## config.mk

```make
export PLATFORM = asap7
export DESIGN_NAME = rx_bit_sampler
export DESIGN_NICKNAME = d
export VERILOG_FILES = /design/src/rtl/rx_bit_sampler.sv
export SDC_FILE = /design/constraint.sdc
export NUM_CORES = 1
export LEC_CHECK = 0
export BUFFER_PORTS_ARGS = -buffer_cell BUFx3_ASAP7_75t_R
export CAP_MARGIN = 20
export CORE_AREA = 1.5 1.5 8.8 9
export CORNER = WC
export DETAILED_ROUTE_END_ITERATION = 10
export DIE_AREA = 0 0 10.3 10.5
export PLACE_DENSITY = 0.76
export RECOVER_POWER = 100
export SLEW_MARGIN = 10
export SYNTH_ARGS = -nofsm -noshare
export SYNTH_HDL_FRONTEND = slang
export SYNTH_SLANG_ARGS = --single-unit
```

## constraint.sdc

```tcl
# times in ps, capacitances in fF
create_clock -name CLK -period 1030 [get_ports CLK]
set_clock_uncertainty 20 [all_clocks]
set_input_delay 0 -clock CLK [delete_from_list [all_inputs] [get_ports CLK]]
set_output_delay 0 -clock CLK [all_outputs]
set_load 0.5 [all_outputs]
```

## src/rtl/rx_bit_sampler.sv

```systemverilog
// Oversampling front end of the UART receiver: synchronises the serial line, tracks the
// edge/bit position inside a frame and produces a 3-sample majority vote at mid-bit.
module rx_bit_sampler #(
  parameter int PRESCALE_W = 6,
  parameter int BIT_CNT_W  = 4
) (
  input  logic                  CLK,
  input  logic                  RST,
  input  logic                  RX_IN,
  input  logic [PRESCALE_W-1:0] Prescale,
  input  logic                  smp_en,
  output logic                  sampled_bit,
  output logic                  smp_valid,
  output logic                  bit_done,
  output logic [PRESCALE_W-1:0] edge_cnt,
  output logic [BIT_CNT_W-1:0]  bit_cnt
);

  typedef enum logic {IDLE, RUN} state_t;

  state_t                  state, state_nxt;
  logic                    rx_meta, rx_s;
  logic [PRESCALE_W-1:0]   ps, ps_nxt;
  logic [PRESCALE_W-1:0]   half, vote_early, vote_late, last_edge;
  logic [PRESCALE_W-1:0]   edge_nxt;
  logic [BIT_CNT_W-1:0]    bit_nxt;
  logic                    s0, s1, s0_nxt, s1_nxt;
  logic                    sampled_nxt, valid_nxt, done_nxt;

  function automatic logic maj(input logic a, input logic b, input logic c);
    return (a & b) | (a & c) | (b & c);
  endfunction

  // Two-flop synchroniser; resets to the idle (high) line level.
  always_ff @(posedge CLK or negedge RST) begin
    if (!RST) begin
      // NOTE: sequential state uses non-blocking assignments so every flop samples pre-edge values.
      rx_meta <= 1'b1;
      rx_s    <= 1'b1;
    end else begin
      rx_meta <= RX_IN;
      rx_s    <= rx_meta;
    end
  end

  assign half       = ps >> 1;
  assign vote_early = half - PRESCALE_W'(1);
  assign vote_late  = half + PRESCALE_W'(1);
  assign last_edge  = ps - PRESCALE_W'(1);

  always_ff @(posedge CLK or negedge RST) begin
    if (!RST) state <= IDLE;
    else      state <= state_nxt;
  end

  always_comb begin
    // NOTE: every always_comb output gets a default first so no latch is inferred.
    state_nxt = state;
    case (state)
      IDLE:    if (smp_en)  state_nxt = RUN;
      RUN:     if (!smp_en) state_nxt = IDLE;
      default: state_nxt = IDLE;
    endcase
  end

  // Next values for the registered outputs, counters and vote samples.
  always_comb begin
    ps_nxt      = ps;
    edge_nxt    = edge_cnt;
    bit_nxt     = bit_cnt;
    s0_nxt      = s0;
    s1_nxt      = s1;
    sampled_nxt = sampled_bit;
    valid_nxt   = 1'b0;
    done_nxt    = 1'b0;
    case (state)
      IDLE: begin
        edge_nxt = '0;
        bit_nxt  = '0;
        if (smp_en) ps_nxt = Prescale;
      end
      RUN: begin
        if (!smp_en) begin
          // Leaving the frame beats any vote or wrap on the same edge.
          edge_nxt = '0;
          bit_nxt  = '0;
        end else begin
          if (edge_cnt == last_edge) begin
            edge_nxt = '0;
            done_nxt = 1'b1;
            if (bit_cnt != {BIT_CNT_W{1'b1}}) bit_nxt = bit_cnt + BIT_CNT_W'(1);
          end else begin
            edge_nxt = edge_cnt + PRESCALE_W'(1);
          end
          if (edge_cnt == vote_early) s0_nxt = rx_s;
          if (edge_cnt == half)       s1_nxt = rx_s;
          if (edge_cnt == vote_late) begin
            sampled_nxt = maj(s0, s1, rx_s);
            valid_nxt   = 1'b1;
          end
        end
      end
      default: begin
        edge_nxt = '0;
        bit_nxt  = '0;
      end
    endcase
  end

  always_ff @(posedge CLK or negedge RST) begin
    if (!RST) begin
      ps          <= PRESCALE_W'(8);
      edge_cnt    <= '0;
      bit_cnt     <= '0;
      s0          <= 1'b1;
      s1          <= 1'b1;
      sampled_bit <= 1'b1;
      smp_valid   <= 1'b0;
      bit_done    <= 1'b0;
    end else begin
      ps          <= ps_nxt;
      edge_cnt    <= edge_nxt;
      bit_cnt     <= bit_nxt;
      s0          <= s0_nxt;
      s1          <= s1_nxt;
      sampled_bit <= sampled_nxt;
      smp_valid   <= valid_nxt;
      bit_done    <= done_nxt;
    end
  end

endmodule

```

After elaboration in Yosys (flattened, before gate mapping)
Cells that the tools add are included.
{"block": "totals", "register_bits": 24}
{"block": "op_classes", "n_addsub": 5, "eq_ne": 7, "mux": 14, "bitwise_logic": 6, "n_reduce_logical": 5}
{"cell": "$eq 6x6->1", "count": 3}
{"cell": "$mux 4", "count": 3}
{"cell": "$mux 6", "count": 2}
{"cell": "$pmux 6 s2", "count": 1}
{"cell": "$reduce_and 3->1", "count": 3}
{"cell": "$pmux 4 s2", "count": 1}
{"cell": "$mux 1", "count": 7}
{"cell": "$add 5x1->6 const B", "count": 1}
{"cell": "$add 6x1->6 const B", "count": 1}
{"cell": "$eq 6x5->1", "count": 1}
{"cell": "$ne 3x2->1 const B", "count": 2}
{"cell": "$sub 5x1->6 const B", "count": 1}
{"cell": "$sub 6x1->6 const B", "count": 1}
{"cell": "$add 4x1->4 const B", "count": 1}
{"cell": "$ne 4x4->1 const B", "count": 1}
{"cell": "$reduce_and 2->1", "count": 2}
{"cell": "$and 1x1->1", "count": 3}
{"cell": "$or 1x1->1", "count": 2}
{"cell": "$not 1->1", "count": 1}

Logic depth before layout (Yosys ltp)
Gate-level depths: netlist of run 1.
{"block": "logic_depth", "depth_word": 5, "depth_mapped": 8}

Least setup slack after synthesis of run 1
OpenSTA, ideal clock, no wires.
{"block": "synth_path", "kind": "reg2reg", "from": "register edge_cnt[5]", "to": "register bit_cnt[3]", "setup_ps": 37.4, "arrival_ps": 428.6, "required_ps": 972.6, "setup_slack_ps": 544.0, "stages_incl_launch_ff": 8, "path_buffers": 1, "period_less_slack_ps": 486.0, "path_cell_list": "DFFASRHQNx1 XOR2x2 OR4x1 OA211x2 AO211x2 BUFx6f OR3x1 AOI21x1"}
{"block": "synth_via", "elab_chain_cells": 3}
{"element": "from (decl)", "line": "15", "text": "output logic [PRESCALE_W-1:0] edge_cnt,"}
{"element": "from (signal assigned)", "line": "122", "text": "edge_cnt <= edge_nxt;"}
{"element": "$eq 6x6->1", "line": "88", "text": "if (edge_cnt == last_edge) begin"}
{"element": "$ne 3x2->1 (no line)"}
{"element": "$reduce_and 2->1 (no line)"}
{"element": "to (signal assigned)", "line": "123", "text": "bit_cnt <= bit_nxt;"}
{"element": "to (decl)", "line": "16", "text": "output logic [BIT_CNT_W-1:0] bit_cnt"}
Every way passes these cells.
A chain may end at the register's enable or synchronous reset.

Worst setup path in the final report of run 1
{"block": "layout_path", "from": "register ps[2]", "to": "register bit_cnt[3]"}
{"block": "layout_via", "elab_chain_cells": 4}
{"element": "from (decl)", "line": "23", "text": "logic [PRESCALE_W-1:0] ps, ps_nxt;"}
{"element": "from (signal assigned)", "line": "121", "text": "ps <= ps_nxt;"}
{"element": "$sub 6x1->6", "line": "49", "text": "assign last_edge = ps - PRESCALE_W'(1);"}
{"element": "$eq 6x6->1", "line": "88"}
{"element": "$ne 3x2->1 (no line)"}
{"element": "$reduce_and 2->1 (no line)"}
Every way passes these cells.

==> metrics.md, run 1 <==
| Metric | Value |
|---|---|
| Status | finished clean |
| Setup TNS | 0 ps |
| Placed Cells | 258 |
| Max Cap Viol | 0 |
| Via-to-Cell Ratio | 5.87 |
| Non-Filler Instances | 293 |
| Worst slew margin | 46.6% |
| Clock Latency Late Sink | 75 ps |
| First-iteration detailed-routing DRC count | 51 |
| VDD IR max | 0.440 mV |
| M2 wire length | 167 um |
| YS warnings | 1 |
| Syn Inst Count | 168 |
| Crit-path slowest cell | DFFASRHQNx1 |
| CTS tree | built |
| Final period util | 51.8% |
| Fill cells | 294 |
| XOR/XNOR share of the synthesized area | 10.5% |
| Count of cell types in the netlist | 34 |
| Hold Fails Final Rpt | 0 |
| Worst reg2reg setup slack | 496 ps |
| Port buffer count | 22 |
| Min-delay src | Prescale[0] |
| Final setup fails | 0 |
| Multi-input logic area | 11.8 um^2 |
| Worst-path cell chain | XNOR2x2 > OR5x1 > OA21x2 > AO211x2 > OR3x1 > AOI21x1 |
| Layout cell share with drive strength beyond 1 | 40.6% |
| Routed wl M3 | 216 um |
| F_max | 1.87 GHz |
| # nets final | 250 |
| Vias | 1721 |
| Max Root-Sink Buffers | 2 |
| Total track usage | 4.86% |
| Most instantiated library cell after synthesis | DFFASRHQNx1 |
| Tmin final | 534 ps |
| # clock sinks | 24 |
| Die width | 10.3 um |
| Area after DPL | 26.5 um^2 |
| Hold path depth | 5 |
| Max FO, Critical Path | 13 |
| Leakage | 288 nW |
| Setup crit end kind | register |
| Die height | 10.5 um |
| Total power | 0.0466 mW |
| Largest family of logic cells by synthesized area | simple AND/OR/NAND/NOR gates |
| Crit. Startpoint | ps[2] |
| Initial core utilization | 43.6% |
| Routed WL | 428 um |
| Residual DRC | 0 |
| DP Wirelength | 308 um |
| Crit path largest cell delay | 161 ps |
| Sequential fraction of the synthesis area | 39.6% |
| Biggest area consumer among synthesized cells | DFFASRHQNx1 |
| Design Area, Final | 28.9 um^2 |
| WP data required | 1059 ps |
| Unrepaired setup endpoints after global routing | false |
| 1st-pass router iterations | 2 |
| Root Buffer | BUFx2 |
| Post-Syn Area | 23.0 um^2 |
| Rows | 27 |
| Slew @ Worst Pin | 171 ps |
| Worst Path Arrival | 563 ps |
| Worst Path Buf+Inv | 0 |
| Simple logic cell fraction of the synthesized area | 25.3% |
| Largest net degree at the start of global routing | 25 |
| M4 Wirelength | 35 um |
| Post-synthesis compound-gate area fraction | 14.8% |
| Cts repair resizes | 0 |
| R2r startpoint | ps[2] |
| Top Family by Delay on Critical Path | flip-flops |
| Total congestion overflow | 0 |
| Final antenna diode count | 0 |
| Power Dens Cells | 1610 nW/um^2 |
| Final Hold Slack | 4.67 ps |
| Num ports | 23 |
| Synth Flop Type | DFFASRHQNx1 |
| Number of global-route vias before repair | 1550 |
| Post-synthesis adder-cell area fraction | 0.571% |
| Placer Congestion | 0.497 |
| Post-synth top area share | 39.6% |
| Worst-path clk slew | 65 ps |
| Top post-synthesis cells by area | DFFASRHQNx1 40%, XNOR2x2 7.7%, AND3x1 6.5%, NAND2x1 4.9%, OA21x2 4.4% |
| Avg WL per Cell | 1.46 um |
| Crit path kind | register to register |
| Yosys reg bits | 24 |
| DIE AREA | 108 um^2 |
| CTS Buf Count | 3 |
| HP Class | input pin to register |
| Post-synth ARST share | 100% |
| ANT nets after route | 0 |
| Area grow syn2layout | 25.6% |
| Type of origin of the critical path | register |
| Critical path depth | 6 |
| Max Slew Vio Count | 0 |
| Core region area | 52.8 um^2 |
| Syn Area/Cell | 0.137 um^2 |
| R2R depth | 6 |
| First-pass GRT wire length | 701 um |
| H-Tree Depth | 1 |
| Reg area | 9.10 um^2 |
| Most instantiated cells after synthesis | 24 x DFFASRHQNx1, 23 x INVx1, 17 x AND3x1, 13 x NAND2x1, 11 x XNOR2x2 |
[per-layer routing]
| layer | vias up | GRT usage, % | share of wire (%) |
|---|---|---|---|
| M1 | 683 | - | - |
| M2 | 947 | 10.4 | 39 |
| M3 | 80 | 10.3 | 50 |
| M4 | 11 | 1.68 | 8.2 |
| M5 | 0 | 1.08 | 1.6 |
| M6 | 0 | 0 | 0 |
| M7 | - | 0 | 0 |
[placed cells by master (no fill, tap or decap), types with 2 or more instances in the layout]
| cell | instances |
|---|---|
| AND2x2 | 5 |
| AND5x1 | 3 |
| XOR2x2 | 4 |
| OAI21x1 | 3 |
| BUFx2 | 48 |
| OR3x1 | 8 |
| NAND2x1 | 13 |
| DFFASRHQNx1 | 24 |
| OR2x2 | 3 |
| OA211x2 | 3 |
| AND3x1 | 17 |
| AO21x1 | 9 |
| NOR2x1 | 2 |
| OA21x2 | 10 |
| XNOR2x2 | 11 |
| OR4x1 | 6 |
| TIEHIx1 | 24 |
| INVx1 | 25 |
| BUFx3 | 8 |
[where the power goes]
group / switching (mW) / internal, mW / leakage [nW] / total [mW]
logic: 0.00656 / 0.00939 / 231 / 0.0162
clock network: 0.00686 / 0.00272 / 3.89 / 0.00958
registers: 0.00287 / 0.0179 / 52.7 / 0.0208
[registers in the layout, summed over array words and instances (netlist names)]
name         flops
state            1
bit_done         1
bit_cnt          4
smp_valid        1
rx_meta          1
edge_cnt         6
rx_s             1
s0               1
sampled_bit      1
ps               6
s1               1
[stage by stage]
stage                     setup slack (ps)  utilization [%]
after floorplan                        544                -
after global placement                 511             50.3
after detailed placement               505             50.3
after CTS                              498             55.1
after global routing                   486             54.7
final                                  496             54.7
[area by class of cell]
type                    instances  area share [%]
clock buffers                   3           0.758
clock inverters                 1           0.253
inverters                      25            3.79
multi-input cells             109            40.8
flip-flops and latches         24            31.5
well taps                      54            5.46
tie cells                      24            3.64
repair buffers                 53            13.8
[cell families (layout without fill, tap and decap cells)]
family | Yosys count | in the layout
other | 1 | 24
AOI/OAI and AO/OA | 31 | 31
xor gates and xnor gates | 15 | 15
buffers and inverters | 34 | 82
DFF | 24 | 24
adders and majority gates | 1 | 1
and+or+nand+nor | 62 | 62
[tightest hold or removal path, cell delays in order]
cell and delay (ps):
BUFx2 23, BUFx3 24, BUFx2 26, OA21x2 34, BUFx2 26
[what timing repair did]
item | CTS | global route
hold endpoints to repair | 41 | 0
hold buffers | 31 | 0
setup buffers | 0 | 0
[final timing paths]
| check | endpoint |
|---|---|
| min in group asynchronous | bit_done |
| worst min-delay path | ps[0] |
| worst min register to register | rx_s |
| worst max-delay path | bit_cnt[3] |
| worst max register to register | bit_cnt[3] |
| max in group asynchronous | ps[3] |
Power figures use the tool's default switching activity.
==> run 2: changes to the inputs <==
Settings changed: PLACE_DENSITY 0.76 to 0.78.
Clock period 1030 ps to 480 ps, I/O delays scaled along.
==> run 2 against run 1 <==
Count of clock-buffer cells in the layout up 1. First-iteration DRC count grew 2.0%. Largest power group unchanged. Flip-flop and latch count unchanged. Non-clock buffer count rose by 20. Cell count increased by 7.2%. Combinational power rose to 2.5 times the previous value. Maximum frequency rose by 14%.
==> metrics.md, run 2 (synthesis results as in run 1) <==
| Metric | Value |
|---|---|
| Leakage | 317 nW (+10%) |
| Vias | 1825 (+6.0%) |
| # clock sinks | 24 (unchanged) |
| F_max | 2.13 GHz (+14%) |
| 1st-pass router iterations | 3 (+1) |
| Largest regs | edge_cnt: 6 flops, ps: 6 flops, bit_cnt: 4 flops |
| Worst reg2reg setup slack | 10 ps (-486 ps) |
| Rows | 27 (unchanged) |
| Commonest non-fill, non-tap cell in the layout | BUFx2 |
| Routed WL | 462 um (+7.9%) |
| Num ports | 23 (unchanged) |
| # nets final | 271 (+8.4%) |
| Min-delay src | Prescale[0] |
| Worst slew margin | 45.6% (-0.99 points) |
| Slew @ Worst Pin | 174 ps (+3.18 ps) |
| Largest net degree at the start of global routing | 25 (unchanged) |
| Max Cap Viol | 0 (unchanged) |
| Die width | 10.3 um (unchanged) |
| Die height | 10.5 um (unchanged) |
| Max FO, Critical Path | 6 (-7) |
| First-iteration detailed-routing DRC count | 52 (+2.0%) |
| Worst Path Arrival | 497 ps (-66 ps) |
| Core Util, Final | 58.2% (+3.5 points) |
| Clock Latency Late Sink | 74 ps (-2 ps) |
| Area after DPL | 27.7 um^2 (+4.4%) |
| Final period util | 97.9% (+46 points) |
| Placer Congestion | 0.505 (+1.4%) |
| Routed wl M3 | 241 um (+12%) |
| Crit path kind | register to register |
| Residual DRC | 0 (unchanged) |
| Area grow syn2layout | 33.5% |
| R2r startpoint | edge_cnt[2] |
| Port buffer count | 22 (unchanged) |
| Number of global-route vias before repair | 1647 (+6.3%) |
| Final antenna diode count | 0 (unchanged) |
| VDD IR max | 0.878 mV (+100%) |
| Total congestion overflow | 0 (unchanged) |
| Final worst-path setup slack | 9.94 ps (-486 ps) |
| M4 Wirelength | 45 um (+29%) |
| DIE AREA | 108 um^2 (unchanged) |
| Type of origin of the critical path | register |
| Final setup fails | 0 (unchanged) |
| H-Tree Depth | 1 (unchanged) |
| R2r endpoint | bit_cnt[3] |
| Place WS | -2.85 ps (-508 ps) |
| DP Wirelength | 330 um (+7.1%) |
| CTS Buf Count | 3 (unchanged) |
| Design Area, Final | 30.7 um^2 (+6.3%) |
| Status | finished clean |
| First-pass GRT wire length | 751 um (+7.1%) |
| Avg WL per Cell | 1.47 um (+0.72%) |
| Hold path depth | 5 (unchanged) |
| Setup crit end kind | register |
| Placed Cells | 274 (+6.2%) |
| Via-to-Cell Ratio | 5.81 (-1.0%) |
| Core region area | 52.8 um^2 (unchanged) |
| Most frequent cells in the layout | 66 x BUFx2, 25 x INVx1, 24 x DFFASRHQNx1, 24 x TIEHIx1, 17 x AND3x1 |
| M2 wire length | 169 um (+1.2%) |
| Power Dens Cells | 3520 nW/um^2 (+120%) |
| CTS tree | built |
| Non-Filler Instances | 314 (+7.2%) |
| Total track usage | 5.12% (+0.26 points) |
| Unrepaired setup endpoints after global routing | false |
| Worst hold endpoint | ps[0] |
| HP Class | input pin to register |
| Max Root-Sink Buffers | 2 (unchanged) |
| Initial core utilization | 43.6% (unchanged) |
| ANT nets after route | 0 (unchanged) |
| R2R depth | 6 (unchanged) |
| Root Buffer | BUFx2 |
| Tmin final | 470 ps (-63.7 ps) |
| Layout cell share with drive strength beyond 1 | 45.4% (+4.8 points) |
| Worst-path clk slew | 63 ps (-2 ps) |
| Hold Fails Final Rpt | 0 (unchanged) |
| Max Slew Vio Count | 0 (unchanged) |
| WP data required | 507 ps (-552 ps) |
-- run 2: worst max-delay path, cell delays in order (launching register included) --
cell and delay (ps):
DFFASRHQNx1 122, XNOR2x2 71, OR5x1 74, OA21x2 34, AO211x2 51, OR3x1 51, AOI21x1 19
-- run 2: power breakdown --
part	leakage [nW]	total (mW)	switching, mW	internal [mW]
clock	6.13	0.0245	0.0140	0.0105
sequential	52.7	0.0422	0.00373	0.0384
combinational	259	0.0412	0.0179	0.0230
-- run 2: final cells by class --
cell class                      count  area (um^2)
Inverter                           25         1.09
Sequential cell                    24         9.10
Timing Repair Buffer               73         5.47
Tie cell                           24         1.05
Multi-Input combinational cell    110         12.0
Fill cell                         265         22.1
Clock buffer                        4        0.394
Tap cell                           54         1.57
-- run 2: metrics by stage --
step	hold WS (ps)	power (mW)	setup TNS, ps
final	5.38	0.108	0
after global routing	2.66	0.112	0
after CTS	4.08	0.107	0
after detailed placement	-15.2	0.0795	-2.85
after global placement	-15.4	0.0791	0
after floorplan	-62.8	0.0717	0
-- run 2: worst max-delay path by stage --
stage | startpoint | end | slack, ps | cells past startpoint
3_3_place_gp | ps[2] | bit_cnt[3] | 2 | 6
4_1_cts | ps[2] | bit_cnt[3] | 0.4 | 6
3_5_place_dp | ps[2] | bit_cnt[3] | -3 | 6
5_1_grt | ps[2] | s0 | 1 | 8
2_1_floorplan | edge_cnt[5] | bit_cnt[3] | 0.3 | 7
6_report | edge_cnt[2] | bit_cnt[3] | 10 | 6
-- run 2: what timing repair did --
item,4_1_cts,5_1_grt
resized for setup,0,1
setup endpoints to repair,1,5
hold buffers,31,0
hold endpoints to repair,41,0
setup buffers,1,3
pin swaps,0,1
cloned,0,1
-- run 2: per-layer routing --
metal	part of all wire (%)	GRT usage [%]
M7	0	0
M6	0	0
M5	1.5	0.963
M4	9.7	2.04
M3	52	10.9
M2	37	10.8
==> run 3: changes to the inputs <==
Settings changed: MAX_ROUTING_LAYER from default to M5.
==> run 3 against run 2 <==
Utilization down 0.22 points. Count of clock-buffer cells in the layout decreased by 1. First-iteration DRC count increased by 19%. Hold slack got worse by 1.8 ps. Sequential share of layout area rose by 0.11 points. Combinational power is 1% lower. Register-to-register slack worse by 3 ps. Global-route usage grew 1.8 points. Wire length grew 2.2%. Highest routed layer unchanged.
==> metrics.md, run 3 (synthesis results as in run 1) <==
| Metric | Value |
|---|---|
| DIE AREA | 108 um^2 (unchanged) |
| ANT nets after route | 0 (unchanged) |
| F_max | 2.11 GHz (-0.68%) |
| Num ports | 23 (unchanged) |
| DP Wirelength | 327 um (-0.79%) |
| Layout cell share with drive strength beyond 1 | 45.4% (unchanged) |
| Largest regs | edge_cnt: 6 flops, ps: 6 flops, bit_cnt: 4 flops |
| HP Class | input pin to register |
| Comb power frac | 39.3% (+1.1 points) |
| Final worst-path setup slack | 6.72 ps (-3.21 ps) |
| Area grow syn2layout | 33.0% |
| Worst reg2reg setup slack | 7 ps (-3 ps) |
| Worst Path Arrival | 501 ps (+4 ps) |
| Placer Congestion | 0.549 (+8.8%) |
| Max Slew Vio Count | 0 (unchanged) |
| Vias | 1856 (+1.7%) |
| Slew @ Worst Pin | 176 ps (+1.82 ps) |
| Routed wl M3 | 244 um (+1.2%) |
| Type of origin of the critical path | register |
| Port buffer count | 22 (unchanged) |
| Internal power | 0.0668 mW (-7.1%) |
| VDD IR max | 0.957 mV (+8.9%) |
| Unrepaired setup endpoints after global routing | false |
| Status | finished clean |
| Hold Fails Final Rpt | 0 (unchanged) |
| WP data required | 508 ps (about the same) |
| Worst slew margin | 45.1% (-0.57 points) |
| Final setup fails | 0 (unchanged) |
| Clk network pwr share | 19.8% (-3.0 points) |
| Final antenna diode count | 0 (unchanged) |
| Setup crit end kind | register |
| # nets final | 271 (unchanged) |
| Routed WL | 472 um (+2.2%) |
| Clock Latency Late Sink | 75 ps (+2 ps) |
| Via-to-Cell Ratio | 5.91 (+1.7%) |
| M4 Wirelength | 40 um (-11%) |
| Total track usage | 6.91% (+1.8 points) |
| NetSw | 0.0363 mW (+1.9%) |
| # clock sinks | 24 (unchanged) |
| Commonest non-fill, non-tap cell in the layout | BUFx2 |
| Residual DRC | 0 (unchanged) |
| H-Tree Depth | 1 (unchanged) |
| Initial core utilization | 43.6% (unchanged) |
| Number of global-route vias before repair | 1669 (+1.3%) |
| First-pass GRT wire length | 771 um (+2.7%) |
| Total congestion overflow | 0 (unchanged) |
| Max Cap Viol | 0 (unchanged) |
| Sw Ratio | 35.1% (+2.1 points) |
| Max Root-Sink Buffers | 2 (unchanged) |
| Rows | 27 (unchanged) |
| M2 wire length | 178 um (+5.3%) |
| Die width | 10.3 um (unchanged) |
| Leakage | 315 nW (-0.71%) |
| Placed Cells | 274 (unchanged) |
| 1st-pass router iterations | 4 (+1) |
| Root Buffer | BUFx2 |
| Total power | 0.103 mW (-4.1%) |
| CTS Buf Count | 3 (unchanged) |
| Max FO, Critical Path | 6 (unchanged) |
| CTS tree | built |
| Worst-path clk slew | 66 ps (+3 ps) |
| Core region area | 52.8 um^2 (unchanged) |
| First-iteration detailed-routing DRC count | 62 (+19%) |
| Crit path kind | register to register |
| Most frequent cells in the layout | 67 x BUFx2, 25 x INVx1, 24 x DFFASRHQNx1, 24 x TIEHIx1, 17 x AND3x1 |
| Final period util | 98.6% (+0.67 points) |
| Tmin final | 473 ps (+3.21 ps) |
| Power Dens Cells | 3380 nW/um^2 (-3.7%) |
| Flop pwr share | 40.8% (+1.7 points) |
| Largest net degree at the start of global routing | 25 (unchanged) |
| Place WS | -2.88 ps (-0.0286 ps) |
| Non-Filler Instances | 314 (unchanged) |
| Die height | 10.5 um (unchanged) |
| Avg WL per Cell | 1.50 um (+2.2%) |
## run 3: power groups by stage
stage	Sequential (mW)	Combinational [mW]	Clock (mW)
final	0.0423	0.0407	0.0205
after global routing	0.0425	0.0427	0.0222
after CTS	0.0423	0.0404	0.0206
after detailed placement	0.0435	0.0359	0
after floorplan	0.0426	0.0290	0
after global placement	0.0434	0.0357	0
## run 3: cell type report
cell class                 instances  area (um^2)
fill                             260         22.2
multi-input combinational        110         12.0
inverter                          25         1.09
sequential                        24         9.10
clock buffer                       3        0.219
tap                               54         1.57
clock inverter                     1       0.0729
tie                               24         1.05
timing repair buffer              73         5.45
## run 3: critical path: stages (launching register included)
cell and delay (ps):
DFFASRHQNx1 123, XNOR2x2 73, OR5x1 74, OA21x2 34
AO211x2 51, OR3x1 51, AOI21x1 19
## run 3: metal layers
| metal | global-route usage (%) | share of wire [%] | vias up |
|---|---|---|---|
| M7 | - | 0 | - |
| M4 | 1.64 | 8.5 | 12 |
| M2 | 11.6 | 38 | 996 |
| M6 | - | 0 | 0 |
| M5 | 1.19 | 1.9 | 0 |
| M1 | - | - | 728 |
| M3 | 11.2 | 52 | 120 |
## run 3: worst paths after layout
kind                              from         end  depth (start not counted)
max in group asynchronous          RST       ps[3]                          5
min in group asynchronous          RST  bit_cnt[1]                          5
setup / recovery           edge_cnt[2]  bit_cnt[3]                          6
hold / removal             Prescale[0]       ps[0]                          5
setup reg to reg           edge_cnt[2]  bit_cnt[3]                          6
hold reg to reg                rx_meta        rx_s                          1
## run 3: per-stage QoR
step	utilization, %	TNS (ps)	cell area (um^2)	hold WS (ps)
after global routing	57.9	0	30.6	1.00
after floorplan	-	0	24.0	-62.8
after detailed placement	52.5	-2.88	27.7	-15.3
after CTS	57.7	0	30.4	2.22
after global placement	52.5	0	27.7	-15.4
final	57.9	0	30.6	3.54
## run 3: what timing repair did
| action | in CTS | in global routing |
|---|---|---|
| gates cloned | 0 | 1 |
| setup buffers | 2 | 2 |
| gates resized for setup | 0 | 2 |
| setup endpoints to repair | 2 | 8 |
| pin swaps | 0 | 6 |
| hold endpoints to repair | 41 | 0 |
| hold buffers | 31 | 0 |
